==> src/rtl/midi_interface_adapter.sv <==
// MIDI 8N1 serial receiver and message assembler with running-status support.
// Optional macro MIDI_REALTIME_PASS_EN forwards real-time bytes (0xF8-0xFF) to MIDI_CMD.
module midi_interface_adapter #(
  parameter int D_W       = 16,
  parameter int BYTE_W    = 8,
  parameter int SYSCLK_F  = 48000000,
  parameter int MIDI_BAUD = 31250
) (
  input  logic              sys_clk,
  input  logic              rst_n,
  input  logic              MIDI_IN,
  output logic [BYTE_W-1:0] MIDI_CMD,
  output logic [BYTE_W-1:0] MIDI_DAT_0,
  output logic [BYTE_W-1:0] MIDI_DAT_1,
  output logic              CMD_READY,
  output logic              DATA_READY
);
  localparam int BIT_CLKS  = SYSCLK_F / MIDI_BAUD;
  localparam int HALF_CLKS = BIT_CLKS / 2;
  localparam int CNT_W     = $clog2(BIT_CLKS);
  localparam logic [CNT_W-1:0] BIT_LAST  = CNT_W'(BIT_CLKS - 1);
  localparam logic [CNT_W-1:0] HALF_LAST = CNT_W'(HALF_CLKS - 1);

  localparam logic [2:0] S_IDLE      = 3'd0;
  localparam logic [2:0] S_START     = 3'd1;
  localparam logic [2:0] S_DATA      = 3'd2;
  localparam logic [2:0] S_STOP      = 3'd3;
  localparam logic [2:0] S_WAIT_HIGH = 3'd4;

  if (BYTE_W != 8 || D_W < 1) begin : g_cfg_check
    $error("midi_interface_adapter: BYTE_W must be 8 and D_W positive");
  end

  // Number of data bytes a status byte introduces; 0 also covers SysEx.
  function automatic logic [1:0] msg_len(input logic [BYTE_W-1:0] st);
    case (st[7:4])
      4'hC, 4'hD: msg_len = 2'd1;
      4'hF: begin
        if (st == 8'hF1 || st == 8'hF3) msg_len = 2'd1;
        else if (st == 8'hF2)           msg_len = 2'd2;
        else                            msg_len = 2'd0;
      end
      default:    msg_len = 2'd2;
    endcase
  endfunction

  logic              sync_0, sync_1, rx_prev, rx, fall;
  logic [2:0]        state;
  logic [CNT_W-1:0]  cnt;
  logic [2:0]        bit_idx;
  logic [BYTE_W-1:0] shift;
  logic              byte_vld;

  assign rx   = sync_1;
  assign fall = rx_prev & ~rx;

  // Stage 0: input synchronizer and falling-edge history
  always_ff @(posedge sys_clk or negedge rst_n) begin
    if (!rst_n) begin
      sync_0  <= 1'b1;
      sync_1  <= 1'b1;
      rx_prev <= 1'b1;
    end else begin
      sync_0  <= MIDI_IN;
      sync_1  <= sync_0;
      rx_prev <= sync_1;
    end
  end

  // Stage 1: bit-centre sampling; byte_vld marks a frame with a good stop bit
  always_ff @(posedge sys_clk or negedge rst_n) begin
    if (!rst_n) begin
      state    <= S_IDLE;
      cnt      <= '0;
      bit_idx  <= '0;
      shift    <= '0;
      byte_vld <= 1'b0;
    end else begin
      byte_vld <= 1'b0;
      case (state)
        S_IDLE: begin
          cnt <= '0;
          if (fall) state <= S_START;
        end
        S_START: begin
          if (cnt == HALF_LAST) begin
            cnt     <= '0;
            bit_idx <= '0;
            state   <= rx ? S_IDLE : S_DATA;
          end else cnt <= cnt + 1'b1;
        end
        S_DATA: begin
          if (cnt == BIT_LAST) begin
            cnt     <= '0;
            shift   <= {rx, shift[BYTE_W-1:1]};
            bit_idx <= bit_idx + 1'b1;
            if (bit_idx == 3'd7) state <= S_STOP;
          end else cnt <= cnt + 1'b1;
        end
        S_STOP: begin
          if (cnt == BIT_LAST) begin
            cnt <= '0;
            if (rx) begin
              byte_vld <= 1'b1;
              state    <= S_IDLE;
            end else state <= S_WAIT_HIGH;
          end else cnt <= cnt + 1'b1;
        end
        S_WAIT_HIGH: if (rx) state <= S_IDLE;
        default:     state <= S_IDLE;
      endcase
    end
  end

  logic [BYTE_W-1:0] held;
  logic [1:0]        need;
  logic              keep, half_done;

  // Stage 2: message parser; keep distinguishes channel running status from system common
  always_ff @(posedge sys_clk or negedge rst_n) begin
    if (!rst_n) begin
      MIDI_CMD   <= '0;
      MIDI_DAT_0 <= '0;
      MIDI_DAT_1 <= '0;
      CMD_READY  <= 1'b0;
      DATA_READY <= 1'b0;
      held       <= '0;
      need       <= 2'd0;
      keep       <= 1'b0;
      half_done  <= 1'b0;
    end else begin
      CMD_READY  <= 1'b0;
      DATA_READY <= 1'b0;
      if (byte_vld) begin
        if (shift[BYTE_W-1]) begin
          if (shift >= 8'hF8) begin
`ifdef MIDI_REALTIME_PASS_EN
            MIDI_CMD  <= shift;
            CMD_READY <= 1'b1;
`else
            MIDI_CMD  <= MIDI_CMD;
`endif
          end else begin
            MIDI_CMD  <= shift;
            CMD_READY <= 1'b1;
            need      <= msg_len(shift);
            keep      <= (shift < 8'hF0);
            half_done <= 1'b0;
          end
        end else if (need != 2'd0) begin
          if (need == 2'd2 && !half_done) begin
            held      <= shift;
            half_done <= 1'b1;
          end else begin
            DATA_READY <= 1'b1;
            half_done  <= 1'b0;
            if (need == 2'd2) begin
              MIDI_DAT_0 <= held;
              MIDI_DAT_1 <= shift;
            end else begin
              MIDI_DAT_0 <= shift;
              MIDI_DAT_1 <= '0;
            end
            if (!keep) need <= 2'd0;
          end
        end
      end
    end
  end
endmodule

==> config.mk <==
export PLATFORM = ihp-sg13g2
export DESIGN_NAME = midi_interface_adapter
export DESIGN_NICKNAME = d
export VERILOG_FILES = /design/src/rtl/midi_interface_adapter.sv
export SDC_FILE = /design/constraint.sdc
export NUM_CORES = 1
export LEC_CHECK = 0
export BUFFER_PORTS_ARGS = -buffer_cell sg13g2_buf_4
export CORE_ASPECT_RATIO = 1.1
export CORE_MARGIN = 18
export CORE_UTILIZATION = 55
export DETAILED_ROUTE_END_ITERATION = 8
export GPL_TIMING_DRIVEN = 1
export HOLD_SLACK_MARGIN = 0.15
export PLACE_DENSITY = 0.88
export SYNTH_ARGS = -nofsm -noshare
export SYNTH_HDL_FRONTEND = slang
export SYNTH_SLANG_ARGS = --single-unit
==> constraint.sdc <==
create_clock -name sys_clk -period 1.15 [get_ports sys_clk]
set_input_delay 0 -clock sys_clk [delete_from_list [all_inputs] [get_ports sys_clk]]
set_output_delay 0 -clock sys_clk [all_outputs]
set_load 0.05 [all_outputs]
==> results of run 1 <==
## layout by cell type, fill, tap and decap left out, types with 2 or more instances in the layout
master          n
or2_1           3
nand3_1        21
inv_1          19
dlygate4sd3_1   2
nand2_1        17
buf_2           7
and2_1          9
nor2_2          2
dfrbpq_1       63
tielo           2
and3_1          2
xnor2_1         2
o21ai_1        28
nor2_1         22
buf_1          36
a21o_1          5
nand2b_1        8
buf_8          17
a22oi_1         2
nor4_1          6
nand3b_1        2
mux2_1         26
buf_4          31
nor3_1          2
a21oi_1        30
nor2b_1         2
## power by group through the flow
stage / Clock [mW] / Sequential, mW / Combinational, mW
detailed placement: 0 / 3.31 / 0.313
global placement: 0 / 3.30 / 0.297
finish: 1.63 / 3.29 / 0.323
floorplan: 0 / 3.29 / 0.228
global route: 1.75 / 3.30 / 0.358
CTS: 1.65 / 3.28 / 0.320
## what timing repair did
item,CTS,global route
setup buffers,0,3
hold buffers,2,0
endpoints found under the hold margin,29,0
endpoints found under the setup margin,0,30
gates resized for setup,0,6
## logic make-up (layout without fill, tap and decap cells)
logic type | count (synthesis) | count (layout)
simple gates | 102 | 102
compound gates | 65 | 65
flops | 64 | 64
buf+inv | 38 | 113
mux | 26 | 26
xor+xnor | 3 | 3
other cells | 1 | 2
## flip-flops by register name (all words and copies together) (netlist names), 2 cells and up
signal and flops:
cnt 11, MIDI_CMD 8, shift 8, MIDI_DAT_0 7, MIDI_DAT_1 7, held 7
bit_idx 3, state 3, need 2
## per-layer routing
| layer | global-route usage | vias up | share of wire | routed length, um |
|---|---|---|---|---|
| Metal1 | - | 1230 | - | - |
| Metal2 | 0.207 | 1050 | 0.58 | 5120 |
| Metal3 | 0.0936 | 51 | 0.38 | 3340 |
| Metal4 | 0 | 2 | 0.034 | 301 |
| Metal5 | 0 | - | 0.00046 | 4 |
## worst max-delay path by stage
| stage | endpoint | cells past startpoint | startpoint |
|---|---|---|---|
| after floorplan | shift[5] | 7 | cnt[0] |
| after detailed placement | held[3] | 5 | need[1] |
| final | state[2] | 6 | cnt[3] |
| after global placement | state[2] | 6 | cnt[3] |
| after CTS | held[3] | 5 | need[1] |
| after global routing | cnt[9] | 6 | cnt[10] |
## cell type report
cell class                 instances  area (um2)  area share
inverter                          20         111      0.0170
sequential                        64        3140       0.482
timing repair buffer              76         816       0.125
multi-input combinational        196        2040       0.314
clock buffer                      17         392      0.0602
tie                                2        14.5     0.00223
## critical path: stages (launching register included)
cell and delay [ns]:
dfrbpq_1 0.24, and4_1 0.18, and2_1 0.11, buf_2 0.11
nand3_1 0.11, o21ai_1 0.11, and2_1 0.10
==> results.py, run 1 <==
metrics = {
    "placed_design": {
        "gp_congestion": 0.466,
        "dpl.cell_count": 353,
        "dp_hpwl_um": 6490,
        "io_buffers": 26,
        "dpl_cell_area_um2": 6030,
        "place_ws_ns": 0.0583,
    },
    "logic_synthesis": {
        "syn_area_per_cell_um2": 18.2,
        "synth_xor_xnor_area_share": 0.00798,
        "ys_ff_latch": 64,
        "synth_commonest_cells": "dfrbpq_1 (64), a21oi_1 (30), o21ai_1 (28), mux2_1 (26), nor2_1 (22)",
        "yosysUniqueCellTypes": 32,
        "synth.top_cell.area_share": 0.575,
        "synthCells": 299,
        "synth_comb_area_leader": "simple AND/OR/NAND/NOR gates",
        "synth_area_leader_cell": "dfrbpq_1",
        "ys.flop_type": "dfrbpq_1",
        "netlist_area_um2": 5450,
        "synth.most_common_cell": "dfrbpq_1",
        "synth_warnings": 1,
        "synth_mux_area_frac": 0.0865,
        "yosysSeqAreaShare": 0.575,
        "synth_compound_area_frac": 0.112,
        "synth_area_leaders": "dfrbpq_1 (57%), mux2_1 (8.6%), a21oi_1 (5.0%), o21ai_1 (4.7%), nand3_1 (3.5%)",
        "yosys.area_share.simple": 0.167,
    },
    "min_path": {
        "worstHoldStart": "MIDI_IN",
        "min_path_type": "in2reg",
        "worstHoldPathCells": 3,
        "whs_endpoint": "sync_0",
    },
    "clock_network": {
        "cts_sinks": 64,
        "cts_root_buf": "buf_4",
        "clk_latency_ns": 0.33,
        "cts_buffers": 17,
        "htree_levels": 4,
        "cts_max_path_buffers": 2,
        "clk_pin_slew_ns": 0.03,
        "cts_tree": "done",
    },
    "layout": {
        "num_antenna_cells": 0,
        "layout-drive-gt1-share": 0.168,
        "fin_util": 0.675,
        "nets": 380,
        "instances_no_fill": 375,
        "design_area_um2": 6510,
        "synthToLayoutAreaGrowth_pct": 19.4,
        "fill_cells": 435,
    },
    "critical_path": {
        "startpoint_type": "register",
        "path_max_fanout": 7,
        "reg2reg_to": "state[2]",
        "cp.required_ns": 1.37,
        "path_class": "reg2reg",
        "r2r_setup_slack_ns": 0.07,
        "cp.arrival_ns": 1.29,
        "cp-end-kind": "register",
        "timing.rr.start": "cnt[3]",
        "rr_worst_depth": 6,
    },
    "pwr": {
        "power_mw": 5.24,
        "powerDensity_nw_per_um2": 805,
        "seqPwrFrac": 0.628,
        "power_frac_comb": 0.062,
        "p_leak_nw": 244,
        "p_sw_mw": 0.868,
        "intPower_mw": 4.37,
        "clock_power_share": 0.311,
        "ir_worst_vdd_mv": 6.96,
        "swShare": 0.166,
    },
    "route": {
        "ant_nets": 0,
        "viasPerCell": 6.22,
        "vias": 2333,
        "drc": 0,
        "wl_per_cell_um": 23.4,
        "drt_pass1_iterations": 4,
        "wirelength_um": 8770,
        "drt-initial-drc-count": 141,
    },
    "floorplan": {
        "die_w_um": 131,
        "start_util": 0.565,
        "dieArea_um2": 18400,
        "coreArea_um2": 9650,
        "die_y_um": 140,
        "rows": 27,
        "nWellTaps": 0,
        "num_io_pins": 29,
    },
    "sta": {
        "relSlewSlack": 0.906,
        "clock_skew_ns": 0.00484,
        "slew_violations": 0,
        "max_freq_mhz": 930,
        "tns_ns": 0,
        "rsz0062_at_grt": "true",
        "hold_viol_final": 0,
        "worst_pin_slew_ns": 0.235,
        "setup_violations": 0,
        "fin_ws_ns": 0.0743,
        "drv_fanout": 1,
        "finalCritPeriodShare": 0.935,
        "min_period_ns": 1.08,
        "worst_hold_slack_ns": 0.165,
    },
    "global_routing": {
        "grt_pass1_wl_um": 14400,
        "grt_max_degree": 17,
        "grt_usage": 0.0710,
        "grt_pass1_vias": 2270,
        "global_route.overflow_total": 0,
        "antenna_found_initial": 0,
    },
    "job": {
        "drv_cap": 0,
    },
    "status": {
        "failed_checks": "max-fanout violations",
        "outcome": "finished, violations left",
    },
}
No activity file was read; power rests on OpenSTA's default activity.
==> inputs of run 2 (changes only) <==
--- a/config.mk
+++ b/config.mk
@@ -6,11 +6,11 @@
 export NUM_CORES = 1
 export LEC_CHECK = 0
 export BUFFER_PORTS_ARGS = -buffer_cell sg13g2_buf_4
-export CORE_ASPECT_RATIO = 1.1
+export CORE_ASPECT_RATIO = 2
 export CORE_MARGIN = 18
 export CORE_UTILIZATION = 55
 export DETAILED_ROUTE_END_ITERATION = 8
-export GPL_TIMING_DRIVEN = 1
+export GPL_TIMING_DRIVEN = 0
 export HOLD_SLACK_MARGIN = 0.15
 export PLACE_DENSITY = 0.88
 export SYNTH_ARGS = -nofsm -noshare
==> run 2 against run 1 <==
Net effect:
- the run still ends with max-fanout violations unresolved
- largest power group unchanged
- via count grew 21%
- critical endpoint is now MIDI_DAT_0[2]
- die area grew 2.3%
- worst hold slack gained 0.027 ns
- highest routed layer unchanged
- non-clock buffer count grew 36
- clock power grew 75%
- power grew 26%
- register-to-register slack lost 0.07 ns
==> results.py, run 2 (same netlist as run 1, synthesis figures left out) <==
metrics = {
    "status": {
        "outcome": "finished, violations left",
        "failed_checks": "max-fanout violations",
    },
    "placed_design": {
        "dpl_cell_area_um2": 6030,
        "io_buffers": 26,
        "dp_hpwl_um": 7290,
        "dpl.cell_count": 352,
        "gp_congestion": 0.447,
    },
    "clock_network": {
        "cts_max_path_buffers": 2,
        "cts_sinks": 64,
        "cts_buffers": 17,
        "htree_levels": 4,
        "clk_pin_slew_ns": 0.03,
        "cts_tree": "done",
        "clk_latency_ns": 0.29,
        "cts_root_buf": "buf_8",
    },
    "layout": {
        "fill_cells": 356,
        "num_antenna_cells": 0,
        "fin_util": 0.755,
        "instances_no_fill": 411,
        "design_area_um2": 7400,
        "largestRegisters": "cnt x11, MIDI_CMD x8, shift x8",
        "layout-drive-gt1-share": 0.248,
        "final_cell_mix": "buf_1 (59), dfrbpq_1 (51), buf_4 (32)",
        "largest_reg_flops": 11,
        "multiInputGateArea_um2": 2090,
        "regMostFlops": "cnt",
        "synthToLayoutAreaGrowth_pct": 35.6,
        "register_area_um2": 3160,
        "nets": 416,
        "mostFrequentLayoutCell": "buf_1",
    },
    "sta": {
        "slew_violations": 0,
        "worst_hold_slack_ns": 0.192,
        "setup_violations": 0,
        "drv_fanout": 1,
        "worst_pin_slew_ns": 0.239,
        "min_period_ns": 1.14,
        "finalCritPeriodShare": 0.993,
        "clock_skew_ns": 0.00470,
        "hold_viol_final": 0,
        "tns_ns": 0,
        "max_freq_mhz": 876,
        "relSlewSlack": 0.905,
        "rsz0062_at_grt": "true",
    },
    "global_routing": {
        "grt_pass1_wl_um": 17800,
        "antenna_found_initial": 0,
        "global_route.overflow_total": 0,
        "grt_pass1_vias": 2457,
        "grt_usage": 0.0905,
        "grt_max_degree": 17,
    },
    "route": {
        "dr_wl_metal4_um": 1470,
        "wl_per_cell_um": 30.1,
        "viasPerCell": 6.86,
        "wirelength_um": 12400,
        "ant_nets": 0,
        "top_layer": "Metal5",
        "drt_pass1_iterations": 5,
        "drt-metal2-wl_um": 6950,
        "vias": 2821,
        "drc": 0,
        "metal3WireLength_um": 3960,
        "drt-initial-drc-count": 253,
    },
    "critical_path": {
        "reg2reg_to": "MIDI_DAT_0[2]",
        "cp-end-kind": "register",
        "cp.arrival_ns": 1.31,
        "path_max_fanout": 8,
        "r2r_setup_slack_ns": 0.008,
        "startpoint_type": "register",
        "timing.rr.start": "half_done",
        "path_class": "reg2reg",
        "cp.required_ns": 1.31,
        "rr_worst_depth": 7,
    },
    "min_path": {
        "min_path_type": "reg2reg",
        "worstHoldPathCells": 0,
        "whs_endpoint": "rx",
        "worstHoldStart": "sync_0",
    },
    "floorplan": {
        "nWellTaps": 0,
        "die_y_um": 177,
        "dieArea_um2": 18800,
        "start_util": 0.556,
        "num_io_pins": 29,
        "die_w_um": 106,
        "rows": 37,
        "coreArea_um2": 9800,
    },
    "pwr": {
        "p_leak_nw": 224,
        "ir_worst_vdd_mv": 34.7,
        "powerDensity_nw_per_um2": 896,
    },
    "job": {
        "drv_cap": 0,
    },
}
## run 2: cell count changes in the layout (fill, tap and decap cells not counted), sizes merged
cell and change:
buf +36
## run 2: layer usage
metal   up-vias  track usage
Metal4        4       0.0148
Metal2     1326        0.269
Metal1     1301            -
Metal3      190       0.0979
Metal5        -            0
## run 2: worst max path at each step
stage               slack [ns]  depth (start not counted)  startpoint       endpoint
floorplan                  0.1                          7      cnt[0]       shift[5]
global placement        -0.009                          5     need[1]        held[3]
detailed placement       -0.27                          9    shift[3]    MIDI_CMD[0]
CTS                     0.0006                         10    shift[4]      half_done
global route             -0.06                          7   half_done  MIDI_DAT_0[5]
finish                   0.008                          7   half_done  MIDI_DAT_0[2]
## run 2: area by class of cell
cell class              instances  share of cell area
tie cells                       2             0.00196
multi-input cells             196               0.283
repair buffers                 98               0.151
inverters                      20              0.0159
flip-flops and latches         64               0.427
plain buffers                  14              0.0204
clock buffers                  17               0.101
## run 2: power by group
group          internal (mW)  switching, mW
Combinational          0.217          0.259
Sequential              3.22         0.0821
Clock                   2.08          0.779
Total                   5.51           1.12
## run 2: repair_timing
item,CTS,global route
setup buffers,11,33
endpoints found under the setup margin,55,44
hold buffers,2,0
pin swaps,7,15
endpoints found under the hold margin,10,0
resized for setup,38,29
## run 2: through the flow
step	power, mW	worst slack [ns]
2_1_floorplan	3.52	0.0999
3_3_place_gp	3.59	-0.00851
3_5_place_dp	3.63	-0.265
4_1_cts	6.51	0.000632
5_1_grt	6.81	-0.0592
6_report	6.63	0.00787
## run 2: worst max-delay path, stage by stage (launching register included)
cell      delay (ns)
dfrbpq_1        0.27
a21oi_2         0.13
nor2_2          0.11
buf_2           0.13
buf_8           0.10
buf_2           0.09
buf_4           0.12
a21oi_1         0.07
==> inputs of run 3 (changes only) <==
==> constraint.sdc (replaced) <==
create_clock -name sys_clk -period 1.15 [get_ports sys_clk]
set_input_delay 0.2875 -clock sys_clk [delete_from_list [all_inputs] [get_ports sys_clk]]
set_output_delay 0.2875 -clock sys_clk [all_outputs]
set_load 0.05 [all_outputs]
==> run 3 against run 2 <==
Net effect:
- the run still ends with max-fanout violations unresolved
- setup slack improved by 0.0020 ns
- critical path depth decreased by 2
- non-clock buffer count shrank 1
- power hardly changed
- via count is 0.14% lower
- cell count fell by 0.24%
- sequential share of layout area grew 0.094 points
- sequential power is essentially flat
- die area unchanged
- largest power group unchanged
- maximum frequency is 0.18% higher
==> results.py, run 3 (same netlist as run 1, synthesis figures left out) <==
metrics = {
    "floorplan": {
        "dieArea_um2": 18800,
        "coreArea_um2": 9800,
        "die_y_um": 177,
        "num_io_pins": 29,
        "die_w_um": 106,
        "nWellTaps": 0,
        "start_util": 0.556,
        "rows": 37,
    },
    "layout": {
        "multiInputGateArea_um2": 2090,
        "regMostFlops": "cnt",
        "register_area_um2": 3160,
        "fin_util": 0.753,
        "mostFrequentLayoutCell": "buf_1",
        "layout-drive-gt1-share": 0.249,
        "nets": 415,
        "largestRegisters": "cnt x11, MIDI_CMD x8, shift x8",
        "largest_reg_flops": 11,
        "num_antenna_cells": 0,
        "synthToLayoutAreaGrowth_pct": 35.3,
        "final_cell_mix": "buf_1 (59), dfrbpq_1 (51), buf_4 (32)",
        "fill_cells": 357,
    },
    "route": {
        "viasPerCell": 6.87,
        "ant_nets": 0,
        "wl_per_cell_um": 30.2,
        "drt-metal2-wl_um": 6870,
        "metal3WireLength_um": 3960,
        "drt_pass1_iterations": 4,
        "drc": 0,
        "drt-initial-drc-count": 231,
        "wirelength_um": 12400,
        "vias": 2817,
        "dr_wl_metal4_um": 1520,
    },
    "sta": {
        "min_period_ns": 1.14,
        "drv_fanout": 1,
        "max_freq_mhz": 877,
        "slew_violations": 0,
        "rsz0062_at_grt": "true",
        "worst_pin_slew_ns": 0.236,
        "relSlewSlack": 0.906,
        "hold_viol_final": 0,
        "clock_skew_ns": 0.00541,
        "finalCritPeriodShare": 0.991,
        "fin_ws_ns": 0.00991,
        "setup_violations": 0,
    },
    "clock_network": {
        "cts_max_path_buffers": 2,
        "cts_buffers": 17,
        "cts_sinks": 64,
        "htree_levels": 4,
        "cts_root_buf": "buf_8",
        "clk_pin_slew_ns": 0.03,
        "clk_latency_ns": 0.29,
        "cts_tree": "done",
    },
    "min_path": {
        "min_path_type": "reg2reg",
        "worstHoldPathCells": 0,
        "whs_endpoint": "rx",
        "worstHoldStart": "sync_0",
    },
    "global_routing": {
        "grt_max_degree": 17,
        "antenna_found_initial": 0,
        "grt_pass1_vias": 2455,
        "global_route.overflow_total": 0,
        "grt_pass1_wl_um": 17800,
        "grt_usage": 0.0904,
    },
    "critical_path": {
        "path_class": "reg2reg",
        "path_max_fanout": 6,
        "slowest_stage": "dfrbpq_2",
        "reg2reg_to": "cnt[8]",
        "path_buf_inv": 0,
        "r2r_setup_slack_ns": 0.01,
        "cp.arrival_ns": 1.30,
        "crit_chain": "nand3b_1, o21ai_1, o21ai_1, o21ai_1, a21oi_1",
        "worst_path_most_repeated_cell": "o21ai_1",
        "cp-end-kind": "register",
        "path_delay_family": "compound AO/OA/AOI/OAI gates",
        "timing.rr.start": "cnt[8]",
        "startpoint_type": "register",
        "max_stage_delay_ns": 0.22,
        "rr_worst_depth": 5,
        "cp.required_ns": 1.31,
    },
    "placed_design": {
        "gp_congestion": 0.447,
        "dp_hpwl_um": 7290,
        "place_ws_ns": -0.265,
        "io_buffers": 26,
    },
    "pwr": {
        "intPower_mw": 5.51,
        "seqPwrFrac": 0.498,
        "p_leak_nw": 225,
        "swShare": 0.169,
        "clock_power_share": 0.431,
        "powerDensity_nw_per_um2": 898,
        "power_mw": 6.63,
        "ir_worst_vdd_mv": 34.7,
        "p_sw_mw": 1.12,
        "power_frac_comb": 0.072,
    },
    "job": {
        "drv_cap": 0,
    },
    "status": {
        "failed_checks": "max-fanout violations",
        "outcome": "finished, violations left",
    },
}
[run 3: cell types whose count changed in the layout (fill, tap and decap cells not counted), sizes merged]
| cell | before | now |
|---|---|---|
| dlygate4sd3 | 2 | 1 |
[run 3: worst max-delay path by stage]
stage / startpoint / end / slack, ns / cells past startpoint
5_1_grt: half_done / MIDI_DAT_0[5] / -0.06 / 7
3_3_place_gp: need[1] / held[3] / -0.009 / 5
3_5_place_dp: shift[3] / MIDI_CMD[0] / -0.27 / 9
6_report: cnt[8] / cnt[8] / 0.01 / 5
2_1_floorplan: cnt[0] / shift[5] / 0.1 / 7
4_1_cts: shift[4] / half_done / 0.0006 / 10
[run 3: worst reg2reg max path, stage delays in order, from the launching register on]
cell      delay [ns]
dfrbpq_2        0.22
nand3b_1        0.16
o21ai_1         0.22
o21ai_1         0.17
o21ai_1         0.16
a21oi_1         0.09
[run 3: what timing repair did]
action,4_1_cts,5_1_grt
cloned,0,0
hold endpoints to repair,1,0
setup buffers,11,33
gates resized for setup,38,29
setup endpoints to repair,55,44
hold buffers,1,0
pin swaps,7,15
[run 3: layer usage]
| layer | GRT usage | part of all wire | vias up |
|---|---|---|---|
| Metal1 | - | - | 1301 |
| Metal2 | 0.269 | 0.56 | 1325 |
| Metal3 | 0.0981 | 0.32 | 187 |
| Metal4 | 0.0148 | 0.12 | 4 |
| Metal5 | 0 | 0.0011 | - |
[run 3: stage by stage]
stage	setup TNS [ns]	hold WS, ns	area [um2]	instances
3_5_place_dp	-5.56	0.186	6030	352
5_1_grt	-0.995	0.200	7380	410
2_1_floorplan	0	0.184	5460	300
3_3_place_gp	-0.0421	0.184	5840	326
6_report	0	0.192	7380	410
4_1_cts	0	0.193	7000	378
[run 3: power groups by stage]
| stage | logic (mW) | clock network [mW] | registers [mW] |
|---|---|---|---|
| detailed placement | 0.317 | 0 | 3.32 |
| floorplan | 0.228 | 0 | 3.29 |
| global placement | 0.287 | 0 | 3.31 |
| CTS | 0.348 | 2.86 | 3.30 |
| finish | 0.475 | 2.85 | 3.30 |
| global route | 0.522 | 2.98 | 3.31 |
[run 3: layout make-up]
class,count,area share
buffer,14,0.0204
multi-input combinational,196,0.283
timing repair buffer,97,0.149
sequential,64,0.428
inverter,20,0.0160
tie,2,0.00197
clock buffer,17,0.102
